[src/rtl/lives_pkg.sv]
// Shared types and constants for the lives_manager block.
package lives_pkg;

   localparam int unsigned FRAME_CNT_W = 8;
   localparam int unsigned LIVES_W     = 3;
   localparam int unsigned DRAW_W      = 10;

   typedef logic [LIVES_W-1:0]     lives_t;
   typedef logic [FRAME_CNT_W-1:0] frame_cnt_t;

   typedef enum logic [1:0] {
      ALIVE  = 2'd0,
      FREEZE = 2'd1,
      INVULN = 2'd2,
      OVER   = 2'd3
   } lives_state_t;

   // Frame counter increment that sticks at all-ones instead of wrapping.
   function automatic frame_cnt_t frame_cnt_inc(input frame_cnt_t cnt);
      return (cnt == '1) ? cnt : cnt + frame_cnt_t'(1);
   endfunction

   // Add one life, clamped at the ceiling.
   function automatic lives_t lives_inc_sat(input lives_t cur, input lives_t ceil);
      return (cur < ceil) ? cur + lives_t'(1) : cur;
   endfunction

   // Remove one life, never going below zero.
   function automatic lives_t lives_dec_sat(input lives_t cur);
      return (cur == '0) ? cur : cur - lives_t'(1);
   endfunction

endpackage

[src/rtl/frame_tick_gen.sv]
// One-cycle frame tick on the rising edge of the (0,0) scan position.
module frame_tick_gen
   import lives_pkg::*;
(
   input  logic              vga_clk,
   input  logic              reset_n,
   input  logic [DRAW_W-1:0] DrawX,
   input  logic [DRAW_W-1:0] DrawY,
   output logic              frame_tick
);

   logic origin_d, origin_q;
   logic tick_d, tick_q;

   // Detect the first cycle the scan sits on the origin pixel.
   always_comb begin
      origin_d = (DrawX == '0) && (DrawY == '0);
      tick_d   = origin_d && !origin_q;
   end

   // Edge-detect history and the registered tick.
   always_ff @(posedge vga_clk or negedge reset_n) begin
      if (!reset_n) begin
         origin_q <= 1'b0;
         tick_q   <= 1'b0;
      end else begin
         origin_q <= origin_d;
         tick_q   <= tick_d;
      end
   end

   assign frame_tick = tick_q;

endmodule

[src/rtl/lives_manager.sv]
// Player life count and hit/freeze/invulnerability/game-over sequencing.
// Optional sprite blink during invulnerability: define LIVES_BLINK_EN.
module lives_manager
   import lives_pkg::*;
#(
   parameter int unsigned START_LIVES   = 3,
   parameter int unsigned MAX_LIVES     = 3,
   parameter int unsigned FREEZE_FRAMES = 60,
   parameter int unsigned INVULN_FRAMES = 120
)(
   input  logic               vga_clk,
   input  logic               reset_n,
   input  logic [DRAW_W-1:0]  DrawX,
   input  logic [DRAW_W-1:0]  DrawY,
   input  logic               hit,
   input  logic               bonus,
   input  logic               new_game,
   output logic [LIVES_W-1:0] lives,
   output logic               freeze,
   output logic               invuln,
   output logic               game_over,
   output logic               life_lost,
   output logic               lives_blank
);

   localparam lives_t     START_L  = lives_t'(START_LIVES);
   localparam lives_t     MAX_L    = lives_t'(MAX_LIVES);
   localparam frame_cnt_t FREEZE_N = frame_cnt_t'(FREEZE_FRAMES);
   localparam frame_cnt_t INVULN_N = frame_cnt_t'(INVULN_FRAMES);

   logic         frame_tick;
   lives_state_t state_d, state_q;
   frame_cnt_t   frame_cnt_d, frame_cnt_q;
   lives_t       lives_d, lives_q;
   logic         last_life_d, last_life_q;
   logic         life_lost_d, life_lost_q;
   frame_cnt_t   cnt_next;

   frame_tick_gen u_frame_tick_gen (
      .vga_clk    (vga_clk),
      .reset_n    (reset_n),
      .DrawX      (DrawX),
      .DrawY      (DrawY),
      .frame_tick (frame_tick)
   );

   // State register.
   always_ff @(posedge vga_clk or negedge reset_n) begin
      if (!reset_n) begin
         state_q <= ALIVE;
      end else begin
         state_q <= state_d;
      end
   end

   // Datapath registers: frame counter, life count, last-life flag, hit pulse.
   always_ff @(posedge vga_clk or negedge reset_n) begin
      if (!reset_n) begin
         frame_cnt_q <= '0;
         lives_q     <= START_L;
         last_life_q <= 1'b0;
         life_lost_q <= 1'b0;
      end else begin
         frame_cnt_q <= frame_cnt_d;
         lives_q     <= lives_d;
         last_life_q <= last_life_d;
         life_lost_q <= life_lost_d;
      end
   end

   // Next-state and datapath update; new_game beats everything else.
   always_comb begin
      state_d     = state_q;
      frame_cnt_d = frame_cnt_q;
      lives_d     = lives_q;
      last_life_d = last_life_q;
      life_lost_d = 1'b0;
      cnt_next    = frame_cnt_inc(frame_cnt_q);

      if (new_game) begin
         state_d     = ALIVE;
         frame_cnt_d = '0;
         lives_d     = START_L;
         last_life_d = 1'b0;
      end else begin
         case (state_q)
            ALIVE: begin
               if (hit) begin
                  state_d     = FREEZE;
                  frame_cnt_d = '0;
                  life_lost_d = 1'b1;
                  // A same-cycle bonus is applied after the loss, so at zero
                  // lives it rescues the player from the final life.
                  last_life_d = (lives_q == '0) && !bonus;
                  lives_d     = bonus ? lives_inc_sat(lives_dec_sat(lives_q), MAX_L)
                                      : lives_dec_sat(lives_q);
               end else if (bonus) begin
                  lives_d = lives_inc_sat(lives_q, MAX_L);
               end
            end
            FREEZE: begin
               if (bonus) begin
                  lives_d = lives_inc_sat(lives_q, MAX_L);
               end
               if (frame_tick) begin
                  if (cnt_next == FREEZE_N) begin
                     frame_cnt_d = '0;
                     state_d     = last_life_q ? OVER : INVULN;
                  end else begin
                     frame_cnt_d = cnt_next;
                  end
               end
            end
            INVULN: begin
               if (bonus) begin
                  lives_d = lives_inc_sat(lives_q, MAX_L);
               end
               if (frame_tick) begin
                  if (cnt_next == INVULN_N) begin
                     frame_cnt_d = '0;
                     state_d     = ALIVE;
                  end else begin
                     frame_cnt_d = cnt_next;
                  end
               end
            end
            OVER: begin
               state_d = OVER;
            end
            default: begin
               state_d = ALIVE;
            end
         endcase
      end
   end

   // Output decode from registered state.
   always_comb begin
      freeze      = 1'b0;
      invuln      = 1'b0;
      game_over   = 1'b0;
      lives_blank = 1'b0;
      case (state_q)
         FREEZE:  freeze    = 1'b1;
         INVULN:  invuln    = 1'b1;
         OVER:    game_over = 1'b1;
         default: ;
      endcase
`ifdef LIVES_BLINK_EN
      // Bit 3 of the frame count flips every 8 frames of invulnerability.
      if (state_q == INVULN) begin
         lives_blank = frame_cnt_q[3];
      end
`endif
   end

   assign lives     = lives_q;
   assign life_lost = life_lost_q;

endmodule

[config.mk]
export PLATFORM = ihp-sg13g2
export DESIGN_NAME = lives_manager
export DESIGN_NICKNAME = d
export VERILOG_FILES = /design/src/rtl/lives_pkg.sv /design/src/rtl/frame_tick_gen.sv /design/src/rtl/lives_manager.sv
export SDC_FILE = /design/constraint.sdc
export NUM_CORES = 1
export LEC_CHECK = 0
export BUFFER_PORTS_ARGS = -buffer_cell sg13g2_buf_2
export CORE_MARGIN = 20
export CORE_UTILIZATION = 45
export DETAILED_ROUTE_END_ITERATION = 12
export PLACE_DENSITY = 0.8
export SLEW_MARGIN = 20
export SYNTH_ARGS = -nofsm -noshare
export SYNTH_HDL_FRONTEND = slang
export SYNTH_HIERARCHICAL = 1
export SYNTH_SLANG_ARGS = --single-unit
[constraint.sdc]
create_clock -name vga_clk -period 0.9 [get_ports vga_clk]
set_input_delay 0.045 -clock vga_clk [delete_from_list [all_inputs] [get_ports vga_clk]]
set_output_delay 0.045 -clock vga_clk [all_outputs]
set_load 0.005 [all_outputs]
After elaboration in Yosys (flattened, before gate mapping) --
Index checks and enable logic that the tools add are counted.
Storage, ports and cells: bits in registers 17, input bits 25, output and inout bits 8, logic and storage cells 74
Operators by class: $add $sub $neg 4, order comparisons 2, equality and inequality tests 11, multiplexer cells 33, reduce and logical (&&, ||, !) cells 17
Operator list (number):
- two-way mux 8 bit | 7
- case mux 8 bit (3 select lines) | 1
- two-way mux 3 bit | 7
- logical NOT 10 bit | 2
- two-way mux 2 bit | 6
- two-way mux 1 bit | 10
- != test 3 bit (second input constant) | 3
- adder 8 x 1 -> 8 bit (second input constant) | 1
- equality test 8 x 6 -> 1 bit (second input constant) | 1
- equality test 8 x 7 -> 1 bit (second input constant) | 1
- equality test 8 bit (second input constant) | 1
- case mux 2 bit (4 select lines) | 1
- adder 3 x 1 -> 3 bit (second input constant) | 2
- < comparator 3 x 2 -> 1 bit (second input constant) | 2
- != test 3 x 2 -> 1 bit (second input constant) | 2
- case mux 3 bit (2 select lines) | 1
- AND reduction 5 bit | 1
- equality test 2 bit (second input constant) | 2
- AND reduction 4 bit | 1
- nonzero test 2 bit | 2
- nonzero test 4 bit | 1
- logical AND 1 bit | 3
- logical NOT 3 bit | 1
- nonzero test 3 bit | 1
- other kinds (6) | 7

Logic depth before layout (Yosys ltp) --
Gate-level depths: netlist of the first run.
word-level depth 8, depth in mapped cells 5, depth with buffers taken out 5

Hierarchy --
Netlist of the first run, hierarchy kept.
Modules (own cells, without submodules):
- lives_manager | times used 1, cells each 118, area an instance 1670.9 um2, sequential area each 734.8 um2
- frame_tick_gen | times used 1, cells each 11, area an instance 235.9 um2, sequential area each 98.0 um2

Worst setup path before layout of the first run --
Ideal clock, no wire load.
path kind flip-flop to flip-flop, from register state_q[0], to register frame_cnt_q[2], library setup time 138 ps, arrival time 876 ps, required time 762 ps, slack -114 ps, stages on the path, launching flop included 6, path buffers 0, period minus slack after synthesis 1014 ps, cell sequence dfrbpq_1 nor2b_2 inv_2 o21ai_1 nand3_1 a221oi_1
On the way: longest elaborated chain between the ends 3, elaborated cells on any way between the ends 10, those cells by class eq/ne: 5; mux: 2; reduce/logical: 3
RTL lines:
- from (decl) | line lives_manager.sv:32 | lives_state_t state_d, state_q;
- from (signal assigned) | line lives_manager.sv:52 | state_q <= state_d;
- equality test 2 x 1 -> 1 bit (tied with other cells) | line lives_manager.sv:86 | case (state_q)
- != test 3 x 2 -> 1 bit (no line) (tied with other cells)
- AND reduction 4 bit (no line) / two-way mux 8 bit (equally long branches)
- to (signal assigned) | line lives_manager.sv:64 | frame_cnt_q <= frame_cnt_d;
- to (decl) | line lives_manager.sv:33 | frame_cnt_t frame_cnt_d, frame_cnt_q;
Parallel ways exist; a longest one is shown, timed or not. A chain may end at the register's enable or synchronous reset.

Final worst setup path of the first run --
from register frame_cnt_q[0], to register frame_cnt_q[1]
On the way: longest elaborated chain between the ends 7, elaborated cells on any way between the ends 11, those cells by class add/sub: 1; eq/ne: 3; mux: 7
RTL lines:
- adder 8 x 1 -> 8 bit / equality test 8 bit (equally long branches) | line lives_pkg.sv:20 | return (cnt == '1) ? cnt : cnt + frame_cnt_t'(1);
- two-way mux 8 bit (*) | line lives_pkg.sv:20
- equality test 8 x 7 -> 1 bit / equality test 8 x 6 -> 1 bit (equally long branches) | line lives_manager.sv:119, lives_manager.sv:106
- two-way mux 8 bit (on tied branches) | line lives_manager.sv:119, lives_manager.sv:106
- two-way mux 8 bit (on tied branches) | line lives_manager.sv:118, lives_manager.sv:105
- case mux 8 bit (3 select lines) (*) | line lives_manager.sv:86
- two-way mux 8 bit (*) | line lives_manager.sv:80 | if (new_game) begin
Mark *: on every way between the ends. The rest lies on a longest branch, timed or not. The select of a mux whose other input is x is not followed.

==> results of run 1 <==
==> stage by stage <==
step	util	area [um^2]	hold slack, ps	setup TNS (ps)	cells
3_5_place_dp	0.630	2470	238	-1110	192
5_1_grt	0.701	2750	17.0	-2210	214
4_1_cts	0.676	2650	27.7	-952	207
3_3_place_gp	0.630	2470	236	-909	192
6_report	0.701	2750	32.1	-1450	214
2_1_floorplan	-	1930	104	-256	129
==> worst max-delay path, stage by stage (launching register included) <==
cell and delay (ps):
dfrbpq_2 220, buf_8 80, nand4_1 170, buf_1 120, o21ai_1 80, nor2b_2 130, o21ai_1 70, a21oi_1 90
==> repair_timing <==
item,in CTS,in global routing
resized for setup,13,9
setup buffers,7,8
pin swaps,21,16
hold buffers,0,0
setup endpoints to repair,13,14
gates cloned,0,0
==> flip-flops by register name, summed over array words and instances (netlist names) <==
signal / flops
lives: 3
u_frame_tick_gen/origin_q: 1
last_life_q: 1
life_lost: 1
u_frame_tick_gen/frame_tick: 1
frame_cnt_q: 8
state_q: 2
==> kinds of logic after synthesis <==
group,after synthesis
other,1
AND/OR/NAND/NOR,62
flip-flops,17
buffers and inverters,16
XOR/XNOR,1
AO/OA/AOI/OAI,31
multiplexers,1
==> cell usage in the layout (no fill, tap or decap), types with 2 or more instances in the layout <==
master,Yosys,routed
or4_1,2,2
inv_1,13,16
nor4_2,4,6
buf_8,0,3
nand3_1,5,5
a21oi_2,0,6
a21o_1,3,3
buf_1,1,34
and4_1,2,2
nor3_1,6,5
and2_1,3,2
nor3_2,1,2
nand2_1,9,8
a22oi_1,3,3
nand2b_1,4,4
nor2b_2,1,2
o21ai_1,6,6
dfrbpq_2,0,6
buf_2,1,47
a21oi_1,15,9
nand4_1,4,4
a221oi_1,4,4
nor2_1,15,11
nor4_1,4,2
nor2_2,0,4
dfrbpq_1,17,11
==> cell usage after synthesis, types with 2 or more instances <==
cell type / number
dfrbpq_1: 17
a21oi_1: 15
nor2_1: 15
inv_1: 13
nand2_1: 9
nor3_1: 6
o21ai_1: 6
nand3_1: 5
a221oi_1: 4
nand2b_1: 4
nand4_1: 4
nor4_1: 4
nor4_2: 4
a21o_1: 3
a22oi_1: 3
and2_1: 3
and4_1: 2
or4_1: 2
==> how the worst max path moves through the flow <==
stage	start	end	slack (ps)	depth (start not counted)
2_1_floorplan	state_q[0]$_DFFE_PN0P_	frame_cnt_q[2]$_DFFE_PN0P_	-80	5
3_3_place_gp	frame_cnt_q[0]$_DFFE_PN0P_	frame_cnt_q[1]$_DFFE_PN0P_	-120	6
3_5_place_dp	state_q[1]$_DFFE_PN0P_	frame_cnt_q[1]$_DFFE_PN0P_	-160	5
4_1_cts	frame_cnt_q[1]$_DFFE_PN0P_	frame_cnt_q[1]$_DFFE_PN0P_	-120	6
5_1_grt	frame_cnt_q[0]$_DFFE_PN0P_	frame_cnt_q[1]$_DFFE_PN0P_	-250	7
6_report	frame_cnt_q[0]$_DFFE_PN0P_	frame_cnt_q[1]$_DFFE_PN0P_	-190	7
==> layout make-up <==
type                            instances  area share
Multi-Input combinational cell         95       0.385
Sequential cell                        17       0.307
Timing Repair Buffer                   79       0.254
Inverter                               14      0.0284
Clock buffer                            5      0.0165
Clock inverter                          3     0.00594
Tie cell                                1     0.00264
==> power breakdown <==
group          internal [mW]  switching [mW]  total, mW
logic                 0.0852          0.0899      0.175
registers               1.03         0.00650       1.04
clock network          0.121           0.186      0.306
==> per-layer routing <==
layer	part of all wire	vias to the layer above	GRT usage
Metal2	0.55	564	0.182
Metal1	-	649	-
Metal5	0.0040	-	0
Metal3	0.37	67	0.0924
Metal4	0.077	4	0
==> metrics.md, run 1 <==
| Metric | Value |
|---|---|
| Mux cell area share after synthesis | `0.00952` |
| Final setup viols | `12` |
| Synth Net Count | `154` |
| GRT overflow | `0` |
| FP Rows | `16` |
| Wirelength per Cell | `23.5 um` |
| Die Span Y | `105 um` |
| Avg Cell Area, Syn | `14.8 um^2` |
| H-Tree Depth | `2` |
| Pwr Density | `552 mW/mm^2` |
| Multi-input logic area | `0.00106 mm^2` |
| Fin crit share | `1.21` |
| Synth Warn # | `4` |
| Critical Path End Type | `flip-flop` |
| DRT Pass-1 Iters | `4` |
| Complex-gate fraction of the synthesized area | `0.167` |
| TritonCTS sink count | `17` |
| GPL Wtd Cong | `0.572` |
| Final nets | `238` |
| Ant. Diodes | `0` |
| Worst slack, placed | `-161 ps` |
| Antenna violations before repair | `0` |
| Ratio of cells with drive above 1 in the final layout | `0.369` |
| Max Fclk | `919 MHz` |
| Top-area cell type share of the netlist area | `0.437` |
| Max Slew Vio Count | `0` |
| XOR/XNOR share of the synthesized area | `0.00761` |
| Critical path fanouts, max | `3` |
| Die width | `105 um` |
| Reg2Reg Depth | `7` |
| Leak | `90.6 nW` |
| Wl on Metal2 | `2760 um` |
| Setup CP Type | `flip-flop to flip-flop` |
| Largest family of logic cells by synthesized area | `simple AND/OR/NAND/NOR gates` |
| Max-fanout violation count | `0` |
| Slew margin rel. | `0.910` |
| Later-pin clock latency in the skew report | `190 ps` |
| CTS tree | `done` |
| I/O Buffers | `31` |
| Yosys top cell by area | `dfrbpq_1` |
| Vias in the first global route | `1238` |
| Post-route minimum period | `1090 ps` |
| Metal3 routed WL | `1860 um` |
| Simple-gate area share of the yosys netlist | `0.325` |
| Hold crit path type | `input pin to flip-flop` |
| HPWL Detailed | `3770 um` |
| Final ANT Viol Nets | `0` |
| Max Cap Viol | `0` |
| DRC viols | `0` |
| Failing checks | `negative setup slack` |
| CP required | `960 ps` |
| Largest net degree at the start of global routing | `9` |
| Data arrival, critical path | `1140 ps` |
| RSZ-0062 raised after global routing | `true` |
| Clock Tree Buf Depth | `2` |
| First-pass GRT wire length | `7800 um` |
| Reg clk slew, reported paths | `60 ps` |
| R2R Setup Slk | `-190 ps` |
| Num tapcells | `0` |
| RR Endpoint | `frame_cnt_q[1]$_DFFE_PN0P_` |
| Cell Area, Synth | `0.00191 mm^2` |
| Max VDD drop | `7480 uV` |
| Vias | `1284` |
| Metal4 WL post-DR | `386 um` |
| Die footprint | `0.0110 mm^2` |
| CTS root buf | `buf_2` |
| Outcome | `complete, but fails checks` |
| Starting density of the core | `0.487` |
| Hold wc startpoint | `new_game` |
| Total Power | `1.52 mW` |
| Fin. Hold Viols | `0` |
| Total global-route track usage | `0.0656` |
| Yosys cell types | `28` |
| Hold endpoint | `state_q[1]$_DFFE_PN0P_` |
| Core Region | `0.00392 mm^2` |
| Top post-synthesis cells by area | `dfrbpq_1 (44%), a21oi_1 (7.1%), nor2_1 (5.7%), nor4_2 (4.6%), inv_1 (3.7%)` |
| Predominant post-synthesis flop cell | `dfrbpq_1` |
| Setup Skew | `7.85 ps` |
| Slew @ Worst Pin | `227 ps` |
| CTS Buf Count | `5` |
| Drt initial violations | `101` |
| Cells after Synth | `129` |
| WHS Path Cells | `2` |
| Worst r2r src | `frame_cnt_q[0]$_DFFE_PN0P_` |
| Io pins | `33` |
| Post-Route WL | `5030 um` |
| Setup crit start kind | `flip-flop` |
| FF/Latch Area | `844 um^2` |
| Layout Area Growth over Synthesis | `44.1%` |
| Register area share after synthesis | `0.437` |
| FILL cells | `189` |
| Vias per cell | `6.00` |
| Setup ws final | `-188 ps` |
| Synth Register Bits | `17` |
(Power assumes the default switching activity.)
==> run 2: changes to the inputs <==
--- a/config.mk
+++ b/config.mk
@@ -10,6 +10,7 @@
 export CORE_UTILIZATION = 45
 export DETAILED_ROUTE_END_ITERATION = 12
 export PLACE_DENSITY = 0.8
+export SKIP_LAST_GASP = 1
 export SLEW_MARGIN = 20
 export SYNTH_ARGS = -nofsm -noshare
 export SYNTH_HDL_FRONTEND = slang
==> metrics.md, run 2 (synthesized netlist as in run 1, its figures left out) <==
| Metric | Value |
|---|---|
| CP required | `950 ps (about the same)` |
| Max-fanout violation count | `0 (unchanged)` |
| Largest net degree at the start of global routing | `9 (unchanged)` |
| Final nets | `238 (unchanged)` |
| DRT Pass-1 Iters | `4 (unchanged)` |
| Vias in the first global route | `1239 (+0.081%)` |
| Outcome | `complete, but fails checks` |
| Pwr Density | `552 mW/mm^2 (about the same)` |
| Setup CP Type | `flip-flop to flip-flop` |
| Leak | `90.6 nW (unchanged)` |
| Hold-fix buffers at CTS | `0 (unchanged)` |
| Final setup viols | `12 (unchanged)` |
| Core Util, Final | `0.701 (unchanged)` |
| Vias per cell | `5.99 (-0.23%)` |
| GRT overflow | `0 (unchanged)` |
| Max reg flops | `8 (unchanged)` |
| Post-route setup TNS | `-1450 ps (+2.60 ps)` |
| Die width | `105 um (unchanged)` |
| CTS tree | `done` |
| Post-route minimum period | `1090 ps (+5.04 ps)` |
| Critical Path End Type | `flip-flop` |
| FF/Latch Area | `844 um^2 (unchanged)` |
| Clock Tree Buf Depth | `2 (unchanged)` |
| Layout Area Growth over Synthesis | `44.1% (unchanged)` |
| Later-pin clock latency in the skew report | `190 ps (about the same)` |
| Multi-input logic area | `0.00106 mm^2 (unchanged)` |
| Die footprint | `0.0110 mm^2 (unchanged)` |
| Setup crit start kind | `flip-flop` |
| Ratio of cells with drive above 1 in the final layout | `0.369 (unchanged)` |
| HPWL Detailed | `3770 um (unchanged)` |
| Core Region | `0.00392 mm^2 (unchanged)` |
| Fin. Hold Viols | `0 (unchanged)` |
| Max Cap Viol | `0 (unchanged)` |
| Hold wc startpoint | `new_game` |
| Max Slew Vio Count | `0 (unchanged)` |
| CTS root buf | `buf_2` |
| Reg2Reg Depth | `7 (unchanged)` |
| Most common cell after layout, fill and taps aside | `buf_2` |
| Setup Skew | `7.66 ps (-0.186 ps)` |
| Fin crit share | `1.21 (+0.00560)` |
| Data arrival, critical path | `1150 ps (about the same)` |
| Layout Cells excl Fill | `214 (unchanged)` |
| Num tapcells | `0 (unchanged)` |
| R2R Setup Slk | `-190 ps (about the same)` |
| RSZ-0062 raised after global routing | `true` |
| Setup ws final | `-193 ps (-5.04 ps)` |
| Wirelength per Cell | `23.5 um (about the same)` |
| FILL cells | `189 (unchanged)` |
| H-Tree Depth | `2 (unchanged)` |
| Critical path fanouts, max | `3 (unchanged)` |
| Antenna violations before repair | `0 (unchanged)` |
| TritonCTS sink count | `17 (unchanged)` |
| Most frequent cells in the layout | `buf_2 (47), buf_1 (34), inv_1 (16)` |
| Worst r2r src | `frame_cnt_q[0]$_DFFE_PN0P_` |
| Reg clk slew, reported paths | `60 ps (about the same)` |
| First-pass GRT wire length | `7800 um (unchanged)` |
| Failing checks | `negative setup slack` |
| CTS Buf Count | `5 (unchanged)` |
| Drt initial violations | `101 (unchanged)` |
| DP Cell Count | `192 (unchanged)` |
| Total global-route track usage | `0.0656 (unchanged)` |
| RR Endpoint | `frame_cnt_q[1]$_DFFE_PN0P_` |
| Ant. Diodes | `0 (unchanged)` |
| DRC viols | `0 (unchanged)` |
| Vias | `1281 (-0.23%)` |
| Worst slack, placed | `-161 ps (unchanged)` |
| Slew margin rel. | `0.911 (+0.00120)` |
| I/O Buffers | `31 (unchanged)` |
| Slew @ Worst Pin | `224 ps (-3.02 ps)` |
| Starting density of the core | `0.487 (unchanged)` |
| Max Fclk | `915 MHz (-0.46%)` |
| Io pins | `33 (unchanged)` |
| Post-Route WL | `5020 um (about the same)` |
| WHS Path Cells | `2 (unchanged)` |
| Hold endpoint | `state_q[1]$_DFFE_PN0P_` |
| GPL Wtd Cong | `0.572 (unchanged)` |
| Die Span Y | `105 um (unchanged)` |
| Hold crit path type | `input pin to flip-flop` |
| Final ANT Viol Nets | `0 (unchanged)` |
| Reg with most FFs | `frame_cnt_q` |
| Max VDD drop | `7470 uV (-0.15%)` |
| FP Rows | `16 (unchanged)` |
==> run 2: worst max path at each step <==
stage	cells after the start	to	start	slack, ps
2_1_floorplan	5	frame_cnt_q[2]$_DFFE_PN0P_	state_q[0]$_DFFE_PN0P_	-80
3_3_place_gp	6	frame_cnt_q[1]$_DFFE_PN0P_	frame_cnt_q[0]$_DFFE_PN0P_	-120
5_1_grt	7	frame_cnt_q[1]$_DFFE_PN0P_	frame_cnt_q[0]$_DFFE_PN0P_	-250
3_5_place_dp	5	frame_cnt_q[1]$_DFFE_PN0P_	state_q[1]$_DFFE_PN0P_	-160
6_report	7	frame_cnt_q[1]$_DFFE_PN0P_	frame_cnt_q[0]$_DFFE_PN0P_	-190
4_1_cts	6	frame_cnt_q[1]$_DFFE_PN0P_	frame_cnt_q[1]$_DFFE_PN0P_	-120
==> run 2: final cells by class <==
cell class / instances / share of cell area
clock inverters: 3 / 0.00594
tie cells: 1 / 0.00264
clock buffers: 5 / 0.0165
repair buffers: 79 / 0.254
multi-input cells: 95 / 0.385
flip-flops and latches: 17 / 0.307
inverters: 14 / 0.0284
==> run 2: per-layer routing <==
layer / routed length [um] / global-route usage
Metal2: 2740 / 0.182
Metal3: 1870 / 0.0924
Metal4: 393 / 0
Metal5: 18 / 0
==> run 2: critical path: stages, from the launching register on <==
cell and delay [ps]:
dfrbpq_2 220, buf_8 80, nand4_1 180, buf_1 120
o21ai_1 80, nor2b_2 130, o21ai_1 70, a21oi_1 90
==> run 2: stage by stage <==
stage,hold WS (ps),total power [mW],cell area [um^2]
after floorplan,104,1.11,1930
after global placement,236,1.20,2470
after detailed placement,238,1.21,2470
after CTS,27.7,1.51,2650
after global routing,17.0,1.58,2750
final,32.5,1.52,2750
==> run 2: timing repair <==
action	4_1_cts	5_1_grt
setup buffers	7	8
pin swaps	21	16
gates cloned	0	0
resized for setup	13	9
endpoints found under the setup margin	13	14
==> run 2: where the power goes <==
part	internal, mW	switching [mW]
clock network	0.121	0.185
logic	0.0852	0.0897
registers	1.03	0.00651
total	1.23	0.281
==> run 3: changes to the inputs <==
--- a/config.mk
+++ b/config.mk
@@ -6,10 +6,11 @@
 export NUM_CORES = 1
 export LEC_CHECK = 0
 export BUFFER_PORTS_ARGS = -buffer_cell sg13g2_buf_2
-export CORE_MARGIN = 20
-export CORE_UTILIZATION = 45
+export CORE_AREA = 20 20 83 86
 export DETAILED_ROUTE_END_ITERATION = 12
-export PLACE_DENSITY = 0.8
+export DIE_AREA = 0 0 103 106
+export GPL_TIMING_DRIVEN = 0
+export PLACE_DENSITY = 0.83
 export SKIP_LAST_GASP = 1
 export SLEW_MARGIN = 20
 export SYNTH_ARGS = -nofsm -noshare
==> constraint.sdc (replaced) <==
create_clock -name vga_clk -period 1.3 [get_ports vga_clk]
set_input_delay 0.065 -clock vga_clk [delete_from_list [all_inputs] [get_ports vga_clk]]
set_output_delay 0.065 -clock vga_clk [all_outputs]
set_load 0.005 [all_outputs]
==> metrics.md, run 3 (synthesized netlist as in run 1, its figures left out) <==
| Metric | Value |
|---|---|
| Starting density of the core | `0.505 (+0.0187)` |
| Worst-path cell chain | `nor2b_2 > a22oi_1 > nor2_1 > a21oi_1 > nor3_1` |
| Slew margin rel. | `0.889 (-0.0219)` |
| Layout Area Growth over Synthesis | `20.4%` |
| Io pins | `33 (unchanged)` |
| DRC viols | `0 (unchanged)` |
| RSZ-0062 raised after global routing | `false` |
| Setup crit start kind | `flip-flop` |
| Max Fclk | `838 MHz (-8.3%)` |
| Ratio of cells with drive above 1 in the final layout | `0.259 (-0.111)` |
| CP required | `1360 ps (+410 ps)` |
| Final nets | `198 (-17%)` |
| TritonCTS sink count | `17 (unchanged)` |
| Vias per cell | `6.29 (+5.0%)` |
| H-Tree Depth | `2 (unchanged)` |
| Final hold slack | `40.8 ps (+8.25 ps)` |
| Total Power | `1.01 mW (-33%)` |
| Antenna violations before repair | `0 (unchanged)` |
| Fin crit share | `0.918 (-0.297)` |
| Drt initial violations | `91 (-9.9%)` |
| Vias | `1094 (-15%)` |
| Largest stage delay, worst path | `250 ps (+30 ps)` |
| Metal4 WL post-DR | `108 um (-73%)` |
| Max VDD drop | `5490 uV (-27%)` |
| Reg with most FFs | `frame_cnt_q` |
| Total global-route track usage | `0.0543 (-0.0113)` |
| CTS tree | `done` |
| Later-pin clock latency in the skew report | `190 ps (about the same)` |
| Max Cap Viol | `0 (unchanged)` |
| Fin. Hold Viols | `0 (unchanged)` |
| HPWL Detailed | `3240 um (-14%)` |
| Placed Area | `0.00221 mm^2 (-11%)` |
| Setup Skew | `7.60 ps (-0.0608 ps)` |
| Layout Cells excl Fill | `174 (-19%)` |
| Core Region | `0.00377 mm^2 (-3.7%)` |
| FILL cells | `210 (+11%)` |
| Metal3 routed WL | `1810 um (-3.2%)` |
| Setup ws final | `107 ps (+301 ps)` |
| Num tapcells | `0 (unchanged)` |
| CTS Buf Count | `5 (unchanged)` |
| Most common cell after layout, fill and taps aside | `buf_2` |
| Leak | `101 nW (+11%)` |
| Hold-fix buffers at CTS | `0 (unchanged)` |
| Hold crit path type | `input pin to flip-flop` |
| Post-route minimum period | `1190 ps (+99.3 ps)` |
| Ant. Diodes | `0 (unchanged)` |
| Clock Tree Buf Depth | `2 (unchanged)` |
| Final setup viols | `0 (-12)` |
| I/O Buffers | `31 (unchanged)` |
| Post-Route WL | `4040 um (-20%)` |
| Max-fanout violation count | `0 (unchanged)` |
| Outcome | `finished, final reports clean` |
| Data arrival, critical path | `1250 ps (+100 ps)` |
| First-pass GRT wire length | `6390 um (-18%)` |
| Finished Cell Area | `0.00230 mm^2 (-16%)` |
| Worst slack, placed | `135 ps (+296 ps)` |
| Core Util, Final | `0.608 (-0.0928)` |
| Final ANT Viol Nets | `0 (unchanged)` |
| Wirelength per Cell | `23.2 um (-1.1%)` |
| CP max-delay cell | `dfrbpq_1` |
| Largest net degree at the start of global routing | `9 (unchanged)` |
| Max Slew Vio Count | `0 (unchanged)` |
| CTS root buf | `buf_2` |
| Pwr Density | `441 mW/mm^2 (-20%)` |
| Post-route setup TNS | `0 ps (+1450 ps)` |
| Die footprint | `0.0109 mm^2 (-1.1%)` |
| Wl on Metal2 | `2120 um (-23%)` |
| Critical path fanouts, max | `7 (+4)` |
| DP Cell Count | `163 (-15%)` |
| Slew @ Worst Pin | `279 ps (+54.9 ps)` |
| GPL Wtd Cong | `0.574 (+0.35%)` |
| DRT Pass-1 Iters | `4 (unchanged)` |
| Die width | `103 um (-2.0%)` |
| Critical Path End Type | `flip-flop` |
| Vias in the first global route | `1062 (-14%)` |
| Most frequent cells in the layout | `buf_2 (38), dfrbpq_1 (17), inv_1 (16)` |
| Reg clk slew, reported paths | `60 ps (about the same)` |
| FP Rows | `16 (unchanged)` |
| Setup CP Type | `flip-flop to flip-flop` |
| Die Span Y | `106 um (+0.86%)` |
| Max reg flops | `8 (unchanged)` |
| GRT overflow | `0 (unchanged)` |
[run 3: cell count changes in the layout (fill, tap and decap cells not counted), sizes merged]
cell,change
buf,-40
[run 3: critical path: cells and delay by family, from the launching register on]
kind | cells | cell delay (ps)
AO/OA/AOI/OAI | 2 | 330
AND/OR/NAND/NOR | 3 | 480
flip-flops | 1 | 250
[run 3: area by class of cell]
cell class                 instances  area, um^2  area share
multi-input combinational         95         973       0.424
sequential                        17         833       0.363
timing repair buffer              37         327       0.142
inverter                          14        78.0      0.0340
clock buffer                       5        45.4      0.0198
clock inverter                     3        16.3     0.00711
buffer                             2        16.3     0.00711
tie                                1        7.26     0.00316
[run 3: repair_timing]
item,in CTS,in global routing
setup buffers,0,3
endpoints found under the setup margin,0,1
resized for setup,0,0
[run 3: worst paths after layout]
check	from	to	slack [ps]	cells after the start
min in group asynchronous	reset_n	life_lost$_DFF_PN0_	50	1
worst min register to register	u_frame_tick_gen/origin_q$_DFF_PN0_	u_frame_tick_gen/frame_tick$_DFF_PN0_	270	1
worst max register to register	state_q[0]$_DFFE_PN0P_	frame_cnt_q[6]$_DFFE_PN0P_	110	5
worst min-delay path	new_game	lives[2]$_DFFE_PN0P_	40	2
max in group asynchronous	reset_n	state_q[1]$_DFFE_PN0P_	950	2
worst max-delay path	state_q[0]$_DFFE_PN0P_	frame_cnt_q[6]$_DFFE_PN0P_	110	5
[run 3: routing by layer]
metal | vias up | part of all wire | track usage
Metal4 | 0 | 0.027 | 0
Metal2 | 496 | 0.53 | 0.135
Metal5 | - | 0 | 0
Metal1 | 566 | - | -
Metal3 | 32 | 0.45 | 0.0892
[run 3: where the power goes]
part	switching, mW	internal [mW]	total [mW]
clock network	0.118	0.0832	0.201
registers	0.00512	0.711	0.716
logic	0.0503	0.0431	0.0934
total	0.173	0.838	1.01
